<file path="config.mk">
export PLATFORM = asap7
export DESIGN_NAME = cdc_hs_tx
export DESIGN_NICKNAME = d
export VERILOG_FILES = /design/src/rtl/cdc_hs_tx.sv
export SDC_FILE = /design/constraint.sdc
export NUM_CORES = 1
export LEC_CHECK = 0
export ABC_CLOCK_PERIOD_IN_PS = 160
export BUFFER_PORTS_ARGS = -buffer_cell BUFx4_ASAP7_75t_R
export CAP_MARGIN = 15
export CORE_MARGIN = 3
export CORE_UTILIZATION = 40
export CORNER = BC
export CTS_CLUSTER_DIAMETER = 50
export DETAILED_ROUTE_END_ITERATION = 12
export PLACE_DENSITY = 0.68
export SYNTH_ARGS = -nofsm -noshare
export SYNTH_HDL_FRONTEND = slang
export SYNTH_SLANG_ARGS = --single-unit
</file>
<file path="constraint.sdc">
# times in ps, capacitances in fF
create_clock -name clk -period 160 [get_ports clk]
set_input_delay 16 -clock clk [delete_from_list [all_inputs] [get_ports clk]]
set_output_delay 16 -clock clk [all_outputs]
set_load 2 [all_outputs]
</file>
<file path="src/rtl/cdc_hs_tx.sv">
// Source side of a 2-phase request/acknowledge handshake for sending a data
// word into another clock domain. The word is held on xfer_data while the
// request toggle is outstanding. The remote acknowledge toggle is
// resynchronised locally before anything uses it.
module cdc_hs_tx #(
  parameter int unsigned DATA_W      = 32,
  parameter int unsigned SYNC_STAGES = 2,
  parameter int unsigned ACK_TIMEOUT = 1024
) (
  input  logic              clk,
  input  logic              rst,
  input  logic              src_valid,
  output logic              src_ready,
  input  logic [DATA_W-1:0] src_data,
  output logic              xfer_req,
  output logic [DATA_W-1:0] xfer_data,
  input  logic              xfer_ack,
  output logic              done,
  output logic              busy,
  output logic              timeout_err,
  input  logic              err_clr
);

  // A timeout of 0 disables the counter; it is kept 1 bit wide so the
  // declarations stay legal.
  localparam int unsigned    CNT_W  = (ACK_TIMEOUT == 0) ? 1 : $clog2(ACK_TIMEOUT + 1);
  localparam logic [CNT_W-1:0] TO_MAX = CNT_W'(ACK_TIMEOUT);
  localparam bit             TO_EN  = (ACK_TIMEOUT != 0);

  typedef enum logic {
    IDLE     = 1'b0,
    WAIT_ACK = 1'b1
  } state_e;

  state_e                 state_q, state_d;
  logic [SYNC_STAGES-1:0] sync_q, sync_d;
  logic                   req_q, req_d;
  logic [DATA_W-1:0]      data_q, data_d;
  logic                   done_q, done_d;
  logic                   err_q, err_d;
  logic [CNT_W-1:0]       cnt_q, cnt_d;

  logic ack_sync;
  logic accept;

  assign ack_sync = sync_q[SYNC_STAGES-1];

  // The peer is in step with us when its acknowledge toggle matches our request toggle.
  assign src_ready = (state_q == IDLE) && (ack_sync == req_q);
  assign accept    = src_valid && src_ready;

  assign xfer_req    = req_q;
  assign xfer_data   = data_q;
  assign done        = done_q;
  assign busy        = (state_q == WAIT_ACK);
  assign timeout_err = err_q;

  // Shift chain on xfer_ack; only the last stage is used.
  always_comb begin
    sync_d = {sync_q[SYNC_STAGES-2:0], xfer_ack};
  end

  // Next-state: accept a word, wait for the acknowledge, and track the timeout.
  always_comb begin
    state_d = state_q;
    req_d   = req_q;
    data_d  = data_q;
    done_d  = 1'b0;
    cnt_d   = cnt_q;
    err_d   = err_q && !err_clr;

    case (state_q)
      IDLE: begin
        if (accept) begin
          data_d  = src_data;
          req_d   = !req_q;
          cnt_d   = '0;
          state_d = WAIT_ACK;
        end
      end
      WAIT_ACK: begin
        if (cnt_q != TO_MAX) begin
          cnt_d = cnt_q + CNT_W'(1);
        end
        // The flag is raised only on the edge where the counter first saturates,
        // so a clear issued later while still waiting takes effect.
        if (TO_EN && (cnt_q != TO_MAX) && (cnt_d == TO_MAX)) begin
          err_d = 1'b1;
        end
        if (ack_sync == req_q) begin
          state_d = IDLE;
          done_d  = 1'b1;
        end
      end
      default: begin
        state_d = IDLE;
      end
    endcase
  end

  // State and output registers with synchronous reset.
  always_ff @(posedge clk) begin
    if (rst) begin
      state_q <= IDLE;
      sync_q  <= '0;
      req_q   <= 1'b0;
      data_q  <= '0;
      done_q  <= 1'b0;
      err_q   <= 1'b0;
      cnt_q   <= '0;
    end else begin
      state_q <= state_d;
      sync_q  <= sync_d;
      req_q   <= req_d;
      data_q  <= data_d;
      done_q  <= done_d;
      err_q   <= err_d;
      cnt_q   <= cnt_d;
    end
  end

endmodule

</file>
==> results of run 1 <==
-- routing by layer --
| metal | vias up | track usage | share of wire |
|---|---|---|---|
| M1 | 969 | - | - |
| M2 | 1232 | 0.08694 | 0.38 |
| M3 | 119 | 0.07258 | 0.41 |
| M4 | 41 | 0.02431 | 0.12 |
| M5 | 0 | 0.02229 | 0.087 |
| M6 | 0 | 0 | 0 |
| M7 | - | 0 | 0 |
-- critical path, delay by kind of cell (launching register included) --
family	cells	cell delay [ps]
DFF	1	53
buffers and inverters	1	18
AOI/OAI and AO/OA	1	14
and+or+nand+nor	3	71
-- kinds of logic (layout without fill, tap and decap cells) --
| family | count (synthesis) | after routing |
|---|---|---|
| buf+inv | 59 | 162 |
| compound gates | 50 | 50 |
| flops | 49 | 49 |
| xor+xnor | 3 | 3 |
| simple gates | 73 | 73 |
-- path summary, 6_finish.rpt --
kind         startpoint         to  slack (ps)  depth (start not counted)
min                 rst   cnt_q[1]           2                          3
min reg2reg   sync_q[0]  sync_q[1]          35                          1
max reg2reg        busy  cnt_q[10]          -4                          5
max                busy  cnt_q[10]          -4                          5
-- power by group --
group	switching (mW)	internal (mW)	leakage, nW
logic	0.189	0.279	21.8
registers	0.0185	0.549	8.08
clock network	0.153	0.0930	0.544
total	0.360	0.921	30.4
-- timing repair --
| action | in CTS | in global routing |
|---|---|---|
| hold endpoints to repair | 6 | 0 |
| gates cloned | 0 | 1 |
| hold buffers | 4 | 0 |
| gates resized for setup | 15 | 6 |
| pin swaps | 3 | 6 |
| setup buffers | 5 | 4 |
| setup endpoints to repair | 40 | 42 |
-- cells in the final DEF (no fill, tap or decap), types with 4 or more instances in the layout --
master / n
BUFx4_ASAP7_75t_R: 70
DFFHQNx1_ASAP7_75t_R: 46
INVx1_ASAP7_75t_R: 41
OR2x2_ASAP7_75t_R: 32
OA211x2_ASAP7_75t_R: 32
BUFx3_ASAP7_75t_R: 25
BUFx6f_ASAP7_75t_R: 10
BUFx2_ASAP7_75t_R: 9
OR3x1_ASAP7_75t_R: 7
OR4x1_ASAP7_75t_R: 6
OAI21x1_ASAP7_75t_R: 6
AND2x2_ASAP7_75t_R: 5
AND3x1_ASAP7_75t_R: 5
AND4x1_ASAP7_75t_R: 4
NOR2x1_ASAP7_75t_R: 4
-- per-stage QoR --
stage | power [mW] | cell area (um2) | worst slack [ps] | cells
6_report | 1.282 | 43.51 | -4.168 | 399
5_1_grt | 1.324 | 43.51 | -9.532 | 399
4_1_cts | 1.281 | 42.84 | -4.314 | 394
3_5_place_dp | 1.013 | 41.00 | -5.827 | 377
3_3_place_gp | 1.012 | 41.00 | -2.312 | 377
2_1_floorplan | 0.8457 | 30.97 | -10.75 | 234
-- flip-flops by register name, indices dropped and copies added, names as in the netlist --
| name | cells |
|---|---|
| xfer_data | 32 |
| cnt_q | 11 |
| sync_q | 2 |
| busy | 1 |
| done | 1 |
| timeout_err | 1 |
| xfer_req | 1 |
-- final cells by class --
type                       count  area share
clock buffer                   6     0.01374
clock inverter                 2    0.003351
inverter                      43     0.04524
multi-input combinational    126      0.3066
tap                           62     0.04155
timing repair buffer         111      0.2601
sequential                    49      0.3294
==> out/results.md, run 1 <==
| Quantity | Reported | Unit |
|---|---|---|
| Outcome | finished, violations left | - |
| Violations in the final reports | setup timing | - |
| Number of nets at the end of the flow | 373 | - |
| Number of hold-slack violations in the final timing report | 0 | - |
| Synth area leaders | DFFHQNx1_ASAP7_75t_R, OA211x2_ASAP7_75t_R, OR2x2_ASAP7_75t_R | - |
| Max rail drop VDD | 7.401 | mV |
| Simple-gate share of the synthesized area | 0.2284 | - |
| Maximum buffer depth of the clock tree | 2 | - |
| Post-layout min period | 164.2 | ps |
| DRC errors left | 0 | - |
| CTS Root Buffer Type | BUFx2_ASAP7_75t_R | - |
| Ant. Diodes | 0 | - |
| Crit path max fanout | 4 | - |
| Most common cell in the netlist | DFFHQNx1_ASAP7_75t_R | - |
| Area grow syn2layout | 41.42 | % |
| Fraction of layout cells with a size suffix above 1 | 0.6083 | - |
| Count of yosys warnings during synthesis | 1 | - |
| Initial Util | 0.4228 | - |
| Leakage power of the design | 30.41 | nW |
| Syn Std Cell Area | 30.76 | um2 |
| Area of the multi-input gates | 13.34 | um2 |
| Worst-path clk slew | 33 | ps |
| Distinct cells, synth | 29 | - |
| I/O pin count | 74 | - |
| Layout fillers | 407 | - |
| Final Skew | 4.431 | ps |
| Number of rows created at floorplan | 31 | - |
| Max-slew violations | 0 | - |
| GR Overflow Total | 0 | - |
| Post-Synthesis Cells | 234 | - |
| Register bit total from synthesis | 49 | - |
| Detailed-route via count | 2361 | - |
| Initial DRC Count | 36 | - |
| Xor/xnor share of the synthesized area | 0.01611 | - |
| Top-area cell type share of the netlist area | 0.4645 | - |
| Critical setup path kind | reg -> reg | - |
| Hold/Removal Path Class | in -> reg | - |
| M2 Wirelength | 295 | um |
| Slew HR | 0.8820 | - |
| Post-synth top cells | DFFHQNx1_ASAP7_75t_R, INVx1_ASAP7_75t_R, OA211x2_ASAP7_75t_R, OR2x2_ASAP7_75t_R, BUFx2_ASAP7_75t_R | - |
| Post-synthesis share of cell area spent on full adders, half adders and majority gates | 0 | - |
| Unrepaired setup endpoints after global routing | true | - |
| First-pass GRT wire length | 1.156 | mm |
| Part of the cycle the worst path needs | 1.026 | - |
| Total GRT Usage | 0.04178 | - |
| Final-report setup violation count | 32 | - |
| Average footprint of a synthesized cell | 0.1315 | um2 |
| Setup TNS after final layout | -68.38 | ps |
| Power per cell area | 29460 | nW/um2 |
| Top flip-flop cell by instance count after synthesis | DFFHQNx1_ASAP7_75t_R | - |
| Clock tree from TritonCTS | built | - |
| Critical path's most frequent cell | OR4x1_ASAP7_75t_R | - |
| Post-detail-place hpwl | 609.4 | um |
| Gpl congestion | 0.4986 | - |
| List of cells traversed by the critical path | BUFx3 -> OR4x1 -> OR4x1 -> NOR3x1 -> AO21x2 | - |
| Per-cell routed wire length | 1.952 | um |
| Worst path max stage delay | 53 | ps |
| Max_cap viols | 0 | - |
| Length of routed M4 wiring | 96 | um |
| Cell type with the highest aggregate area in the netlist | DFFHQNx1_ASAP7_75t_R | - |
| Cell at the slowest stage of the critical path | DFFHQNx2_ASAP7_75t_R | - |
| Sequential-to-total area share from yosys stat | 0.4645 | - |
| CP Data Required Time | 194 | ps |
| Total wire length after detailed routing | 779 | um |
| Via count of the first global-routing pass | 2269 | - |
| Startpoint kind of the worst setup timing path | flip-flop | - |
| Horizontal die dimension | 14.77 | um |
| Core area | 72.77 | um2 |
| Min Hold Slack | 2.205 | ps |
| Sink Count | 49 | - |
| Critical Path Sink Type | flip-flop | - |
| Dominant combinational cell family by area after synthesis | simple AND/OR/NAND/NOR gates | - |
| M3 wire len | 319 | um |
| Area fraction in compound gates after synthesis | 0.1848 | - |
| DRT Pass-1 Iters | 3 | - |
| Overall die area | 218.1 | um2 |
| Die Ht | 14.77 | um |
| I/O Buffers | 73 | - |
| Net count of the mapped netlist | 271 | - |
| Pin count of the biggest net entering global routing | 34 | - |
| Share of synthesized registers carrying an async set or reset | 0 | - |
| Htree depth | 2 | - |
| Clock latency at the later pin of the worst-skew pair | 42 | ps |
| Final worst slack | -4.168 | ps |
| Routed Antenna Nets | 0 | - |
| Total area of sequential cells | 14.33 | um2 |
| Upper clock frequency limit | 6091 | MHz |
| Slew at the pin with the worst max-slew slack | 37.75 | ps |
| Arrival time worst endpoint | 199 | ps |
| CTS Buf Count | 5 | - |
| DR vias/cell | 5.917 | - |
| Final core occ | 0.5979 | - |
Power figures use the tool's default switching activity.
==> inputs of run 2 (changes only) <==
ABC_CLOCK_PERIOD_IN_PS = 180   (was 160)
CORE_UTILIZATION = 31   (was 40)
GPL_ROUTABILITY_DRIVEN = 0   (was default)
PLACE_DENSITY = default   (was 0.68)
clock period = 180 ps   (was 160 ps; I/O delays follow)
==> run 2 against run 1 <==
Hold slack better by 1.0 ps. Largest power group unchanged. Count of clock-buffer cells in the layout is 1 higher. Clock power is 21% lower. The flow now finishes without violations. First-iteration DRC count is 33% higher. Critical path type is now reg -> out. Largest cell class unchanged.
==> out/results.md, run 2 (synthesis results as in run 1) <==
| Quantity | Reported | Unit | Delta |
|---|---|---|---|
| Outcome | completed | - |  |
| Depth of the worst hold-timing path | 3 | - | unchanged |
| Clock tree from TritonCTS | built | - |  |
| Crit path max fanout | 8 | - | +4 |
| DR vias/cell | 5.911 | - | about the same |
| Hold/Removal Path Class | in -> reg | - |  |
| Number of nets at the end of the flow | 359 | - | -3.8% |
| Critical setup path kind | reg -> out | - |  |
| Flip-flop count of the largest register, all copies and words added | 32 | - | unchanged |
| Clock latency at the later pin of the worst-skew pair | 41 | ps | about the same |
| DRC errors left | 0 | - | unchanged |
| Via count of the first global-routing pass | 2166 | - | -4.5% |
| Setup slack of the worst register-to-register path | 12 | ps | +16 ps |
| Horizontal die dimension | 15.96 | um | +8.1% |
| Layout fillers | 495 | - | +22% |
| Detailed-route via count | 2335 | - | -1.1% |
| Power per cell area | 25690 | nW/um2 | -13% |
| Final Skew | 3.595 | ps | -0.8365 ps |
| Htree depth | 2 | - | unchanged |
| M3 usage in global routing | 0.05582 | - | -0.01677 |
| Number of rows created at floorplan | 36 | - | +16% |
| Arrival time worst endpoint | 153 | ps | -46 ps |
| Max_cap viols | 0 | - | unchanged |
| Fraction of layout cells with a size suffix above 1 | 0.5759 | - | -0.03246 |
| Total GRT Usage | 0.03611 | - | -0.005668 |
| Max-slew violations | 0 | - | unchanged |
| Slew HR | 0.8787 | - | -0.003321 |
| Pin count of the biggest net entering global routing | 28 | - | -18% |
| Summed area of non-filler cells in the final layout | 41.98 | um2 | -3.5% |
| Placement-stage cell area | 40.77 | um2 | -0.57% |
| Final-report setup violation count | 0 | - | -100% |
| I/O Buffers | 73 | - | unchanged |
| Upper clock frequency limit | 5849 | MHz |  |
| Post-detail-place hpwl | 621 | um | +1.9% |
| Ant. Diodes | 0 | - | unchanged |
| Most heavily used metal layer in global routing | M2 | - |  |
| Startpoint of the worst hold path | xfer_ack | - |  |
| Sink Count | 49 | - | unchanged |
| Area grow syn2layout | 36.44 | % |  |
| Startpoint kind of the worst setup timing path | flip-flop | - |  |
| CP Data Required Time | 162 | ps | -32 ps |
| Part of the cycle the worst path needs | 0.9498 | - |  |
| DRT Pass-1 Iters | 3 | - | unchanged |
| M2 usage in global routing | 0.08017 | - | -0.006769 |
| Initial Util | 0.3185 | - | -0.1042 |
| GR Overflow Total | 0 | - | unchanged |
| Overall die area | 254.8 | um2 | +17% |
| Per-cell routed wire length | 1.949 | um | -0.15% |
| Grt M4 use | 0.02535 | - | +0.001038 |
| Origin of the critical flop-to-flop path | xfer_req | - |  |
| Critical Path Sink Type | primary output | - |  |
| Setup TNS after final layout | 0 | ps | +68.38 ps |
| Maximum buffer depth of the clock tree | 2 | - | unchanged |
| Initial DRC Count | 48 | - | +33% |
| Leakage power of the design | 28.29 | nW | -7.0% |
| Slew at the pin with the worst max-slew slack | 38.82 | ps | +1.063 ps |
| Routed Antenna Nets | 0 | - | unchanged |
| First-pass GRT wire length | 1.196 | mm | +3.5% |
| Total power after layout | 1.078 | mW | -16% |
| Post-layout min period | 171.0 | ps |  |
| Die Ht | 15.96 | um | +8.1% |
| CTS Buf Count | 5 | - | unchanged |
| I/O pin count | 74 | - | unchanged |
| Most common cell after layout, fill and taps aside | BUFx4_ASAP7_75t_R | - |  |
| Core area | 96.58 | um2 | +33% |
| Unrepaired setup endpoints after global routing | false | - |  |
| Capture point of the worst reg-to-reg path | xfer_data[18] | - |  |
| CTS Root Buffer Type | BUFx2_ASAP7_75t_R | - |  |
| Total wire length after detailed routing | 770 | um | -1.2% |
| WHS Endpoint | sync_q[0] | - |  |
| Max rail drop VDD | 6.308 | mV | -15% |
| Worst-path clk slew | 31 | ps | -2 ps |
| Commonest cells after routing, fill and taps aside | BUFx4_ASAP7_75t_R, DFFHQNx1_ASAP7_75t_R, INVx1_ASAP7_75t_R | - |  |
| Number of hold-slack violations in the final timing report | 0 | - | unchanged |
| Number of cell instances on the worst register-to-register path | 6 | - | +1 |
==> run 2: layout make-up <==
cell class                 instances  area [um2]  area share
tap                               72       2.100     0.05002
inverter                          43       1.895     0.04515
clock buffer                       7      0.5540     0.01320
multi-input combinational        126       13.37      0.3185
sequential                        49       14.29      0.3404
clock inverter                     1     0.07290    0.001737
timing repair buffer              97       9.696      0.2310
==> run 2: critical path: stages (launching register included) <==
cell,delay [ps]
DFFHQNx1_ASAP7_75t_R,54
BUFx3_ASAP7_75t_R,27
AND2x4_ASAP7_75t_R,18
BUFx4f_ASAP7_75t_R,12
==> run 2: worst max-delay path by stage <==
stage	from	endpoint	slack, ps	cells after the start
6_report	busy	src_ready	9	3
5_1_grt	busy	src_ready	0.5	3
4_1_cts	xfer_req	src_ready	2	4
3_5_place_dp	xfer_req	xfer_data[13]	10	4
3_3_place_gp	xfer_req	xfer_data[14]	11	4
2_1_floorplan	cnt_q[3]	timeout_err	7	5
==> run 2: power by group <==
part,switching (mW),total (mW),internal (mW),leakage [nW]
clock network,0.132,0.194,0.0616,0.397
registers,0.0169,0.504,0.487,7.95
logic,0.159,0.380,0.221,19.9
total,0.308,1.08,0.770,28.3
==> run 2: metal layers <==
| metal | up-vias | wire [um] |
|---|---|---|
| M5 | 0 | 62 |
| M2 | 1231 | 325 |
| M3 | 129 | 281 |
| M6 | 0 | 0 |
| M7 | - | 0 |
| M4 | 34 | 100 |
| M1 | 941 | - |
==> run 2: repair_timing <==
item | in CTS | in global routing
setup endpoints to repair | 2 | 15
hold buffers | 3 | 0
setup buffers | 2 | 0
pin swaps | 1 | 0
resized for setup | 1 | 3
endpoints found under the hold margin | 6 | 0
==> run 2: stage by stage <==
step           instances  hold slack (ps)  setup slack (ps)  utilization
2_1_floorplan        234            20.15             7.110            -
3_3_place_gp         382            33.74             11.18       0.4221
3_5_place_dp         382            33.75             9.713       0.4221
4_1_cts              395            2.137             2.442       0.4328
5_1_grt              395           0.5259            0.5284       0.4346
6_report             395            3.207             9.030       0.4346
==> inputs of run 3 (changes only) <==
ABC_AREA = 1   (was default)
BUFFER_PORTS_ARGS = default   (was -buffer_cell BUFx4_ASAP7_75t_R)
DONT_BUFFER_PORTS = 1   (was default)
==> run 3 against run 2 <==
Cell count rose by 8.4%. First-iteration DRC count is 23% higher. Global-route usage about the same. Critical path depth up 2. Die area rose by 3.1%. Largest cell class is now multi-input combinational cells.
==> out/results.md, run 3 <==
| Quantity | Reported | Unit | Delta |
|---|---|---|---|
| Capture point of the worst reg-to-reg path | xfer_data[17] | - |  |
| CTS Buf Count | 5 | - | unchanged |
| Post-Synthesis Cells | 244 | - | +4.3% |
| Die Ht | 16.20 | um | +1.5% |
| Sink Count | 49 | - | unchanged |
| Non-filler instance count after layout | 428 | - | +8.4% |
| Hold/Removal Path Class | in -> reg | - |  |
| Slew at the pin with the worst max-slew slack | 218.3 | ps | +179.5 ps |
| Max rail drop VDD | 5.522 | mV | -12% |
| Fraction of layout cells with a size suffix above 1 | 0.4831 | - | -0.09271 |
| Final Skew | 3.570 | ps | -0.02497 ps |
| Total GRT Usage | 0.03655 | - | +0.0004412 |
| Highest routed layer | M5 | - |  |
| DR vias/cell | 5.584 | - | -5.5% |
| Clock tree from TritonCTS | built | - |  |
| CTS Root Buffer Type | BUFx2_ASAP7_75t_R | - |  |
| Top flip-flop cell by instance count after synthesis | DFFHQNx1_ASAP7_75t_R | - |  |
| Total wire length after detailed routing | 803 | um | +4.3% |
| Post-detail-place hpwl | 554.8 | um | -11% |
| Syn Std Cell Area | 32.28 | um2 | +4.9% |
| Commonest cells after routing, fill and taps aside | BUFx2_ASAP7_75t_R, DFFHQNx1_ASAP7_75t_R, AOI21x1_ASAP7_75t_R | - |  |
| Most common cell after layout, fill and taps aside | BUFx2_ASAP7_75t_R | - |  |
| Sequential-to-total area share from yosys stat | 0.4426 | - | -0.02182 |
| Clock latency at the later pin of the worst-skew pair | 42 | ps | about the same |
| Top Family by Delay on Critical Path | flip-flops | - |  |
| Post-Place Cells | 314 | - | -18% |
| Initial Util | 0.3271 | - | +0.008587 |
| Area fraction in compound gates after synthesis | 0.3202 | - | +0.1354 |
| Critical Path Sink Type | flip-flop | - |  |
| Worst-path clk slew | 33 | ps | about the same |
| Number of rows created at floorplan | 36 | - | unchanged |
| Length of routed M4 wiring | 124 | um | +24% |
| Ant. Diodes | 0 | - | unchanged |
| Share of synthesized registers carrying an async set or reset | 0 | - | unchanged |
| Origin of the critical flop-to-flop path | xfer_req | - |  |
| Post-layout min period | 178.9 | ps | +7.940 ps |
| Setup TNS after final layout | 0 | ps | unchanged |
| Detailed-route via count | 2390 | - | +2.4% |
| Average footprint of a synthesized cell | 0.1323 | um2 | +0.63% |
| Maximum buffer depth of the clock tree | 2 | - | unchanged |
| Top-area cell type share of the netlist area | 0.4426 | - | -0.02182 |
| Outcome | completed | - |  |
| Cell at the slowest stage of the critical path | DFFHQNx1_ASAP7_75t_R | - |  |
| CP Data Required Time | 213 | ps | +51 ps |
| WHS Endpoint | timeout_err | - |  |
| Leakage power of the design | 24.55 | nW | -13% |
| Register bit total from synthesis | 49 | - | unchanged |
| Area grow syn2layout | 33.42 | % |  |
| Part of the cycle the worst path needs | 0.9939 | - | +0.04411 |
| Worst path max stage delay | 45 | ps | -8 ps |
| Final-report setup violation count | 0 | - | unchanged |
| Critical setup path kind | reg -> reg | - |  |
| Number of hold-slack violations in the final timing report | 0 | - | unchanged |
| M3 wire len | 344 | um | +22% |
| I/O Buffers | 0 | - | -100% |
| First-pass GRT wire length | 1.223 | mm | +2.3% |
| Pin count of the biggest net entering global routing | 49 | - | +75% |
| Unrepaired setup endpoints after global routing | true | - |  |
| Horizontal die dimension | 16.20 | um | +1.5% |
| Synth area leaders | DFFHQNx1_ASAP7_75t_R, AOI21x1_ASAP7_75t_R, OA21x2_ASAP7_75t_R | - |  |
| Setup slack of the worst register-to-register path | 1 | ps | -11 ps |
| M2 Wirelength | 268 | um | -18% |
| DRC errors left | 0 | - | unchanged |
| Max_cap viols | 0 | - | unchanged |
| Per-cell routed wire length | 1.876 | um | -3.8% |
| Distinct cells, synth | 22 | - | -24% |
| Simple-gate share of the synthesized area | 0.1278 | - | -0.1006 |
| I/O pin count | 74 | - | unchanged |
| Routed Antenna Nets | 0 | - | unchanged |
| Number of buffer and inverter instances along the worst setup path | 1 | - | -1 |
| Depth of the worst hold-timing path | 4 | - | +1 |
| Post-synthesis share of cell area spent on full adders, half adders and majority gates | 0 | - | unchanged |
| Xor/xnor share of the synthesized area | 0.004968 | - | -0.01115 |
| Htree depth | 2 | - | unchanged |
| Upper clock frequency limit | 5589 | MHz | -4.4% |
| Power per cell area | 23570 | nW/um2 | -8.3% |
| Number of nets at the end of the flow | 392 | - | +9.2% |
| Slew HR | 0.3179 | - | -0.5608 |
| Via count of the first global-routing pass | 2390 | - | +10% |
| List of cells traversed by the critical path | XOR2x2 -> NOR2x2 -> NAND2x2 -> BUFx12f -> OA21x2 | - |  |
| Startpoint of the worst hold path | err_clr | - |  |
| Post-synth top cells | DFFHQNx1_ASAP7_75t_R, AOI21x1_ASAP7_75t_R, INVx1_ASAP7_75t_R, OA21x2_ASAP7_75t_R, NOR2x1_ASAP7_75t_R | - |  |
| Count of yosys warnings during synthesis | 1 | - | unchanged |
| Most common cell in the netlist | DFFHQNx1_ASAP7_75t_R | - |  |
| Arrival time worst endpoint | 212 | ps | +59 ps |
| Dominant combinational cell family by area after synthesis | compound AO/OA/AOI/OAI gates | - |  |
| Startpoint kind of the worst setup timing path | flip-flop | - |  |
| GR Overflow Total | 0 | - | unchanged |
| Number of cell instances on the worst register-to-register path | 5 | - | -1 |
| Cell type with the highest aggregate area in the netlist | DFFHQNx1_ASAP7_75t_R | - |  |
| Net count of the mapped netlist | 281 | - | +3.7% |
| Crit path max fanout | 34 | - | +26 |
| Initial DRC Count | 59 | - | +23% |
| DRT Pass-1 Iters | 4 | - | +1 |
| Min Hold Slack | 2.582 | ps | -0.6251 ps |
| Max-slew violations | 0 | - | unchanged |
| Flip-flop count of the largest register, all copies and words added | 32 | - | unchanged |
| Core area | 98.68 | um2 | +2.2% |
| Final core occ | 0.4365 | - | +0.001834 |
| Overall die area | 262.6 | um2 | +3.1% |
==> run 3: kinds of logic after synthesis <==
logic type | after synthesis
simple gates | 40
flops | 49
buf+inv | 59
compound gates | 95
xor+xnor | 1
==> run 3: power by group <==
group	internal, mW	leakage (nW)	switching, mW
clock	0.121	0.718	0.133
combinational	0.130	15.9	0.137
sequential	0.465	7.95	0.0292
==> run 3: how the worst max path moves through the flow <==
stage	slack (ps)	startpoint	to	cells past startpoint
after global placement	10	xfer_req	xfer_data[15]	5
after floorplan	8	cnt_q[0]	cnt_q[9]	6
after global routing	-8	xfer_req	xfer_data[18]	5
final	1	xfer_req	xfer_data[17]	5
after detailed placement	6	xfer_req	xfer_data[7]	5
after CTS	3	xfer_req	xfer_data[27]	7
==> run 3: what timing repair did <==
item / CTS / global route
resized for setup: 0 / 6
hold buffers: 101 / 3
setup buffers: 0 / 1
endpoints found under the setup margin: 0 / 16
endpoints found under the hold margin: 49 / 3
==> run 3: per-layer routing <==
layer,vias up,track usage
M1,1000,-
M2,1215,0.06358
M3,132,0.06632
M4,43,0.03068
M5,0,0.02076
M6,0,0
M7,-,0
==> run 3: final cells by class <==
type,instances,area (um2)
Clock buffer,8,0.9040
Fill cell,470,55.61
Inverter,46,2.027
Multi-Input combinational cell,136,14.62
Sequential cell,49,14.29
Tap cell,72,2.100
Timing Repair Buffer,117,9.127
==> run 3: through the flow <==
step                area, um2  total power, mW  worst slack, ps
global placement        34.12           0.6961            10.22
global route            43.07            1.050           -8.189
finish                  43.07            1.015            1.091
detailed placement      34.12           0.6979            5.727
floorplan               32.28           0.6934            8.379
CTS                     42.38            1.009            3.247
==> run 3: worst register-to-register path: stages, from the launching register on <==
cell and delay [ps]:
DFFHQNx1_ASAP7_75t_R 45, XOR2x2_ASAP7_75t_R 33, NOR2x2_ASAP7_75t_R 15, NAND2x2_ASAP7_75t_R 22, BUFx12f_ASAP7_75t_R 22, OA21x2_ASAP7_75t_R 33
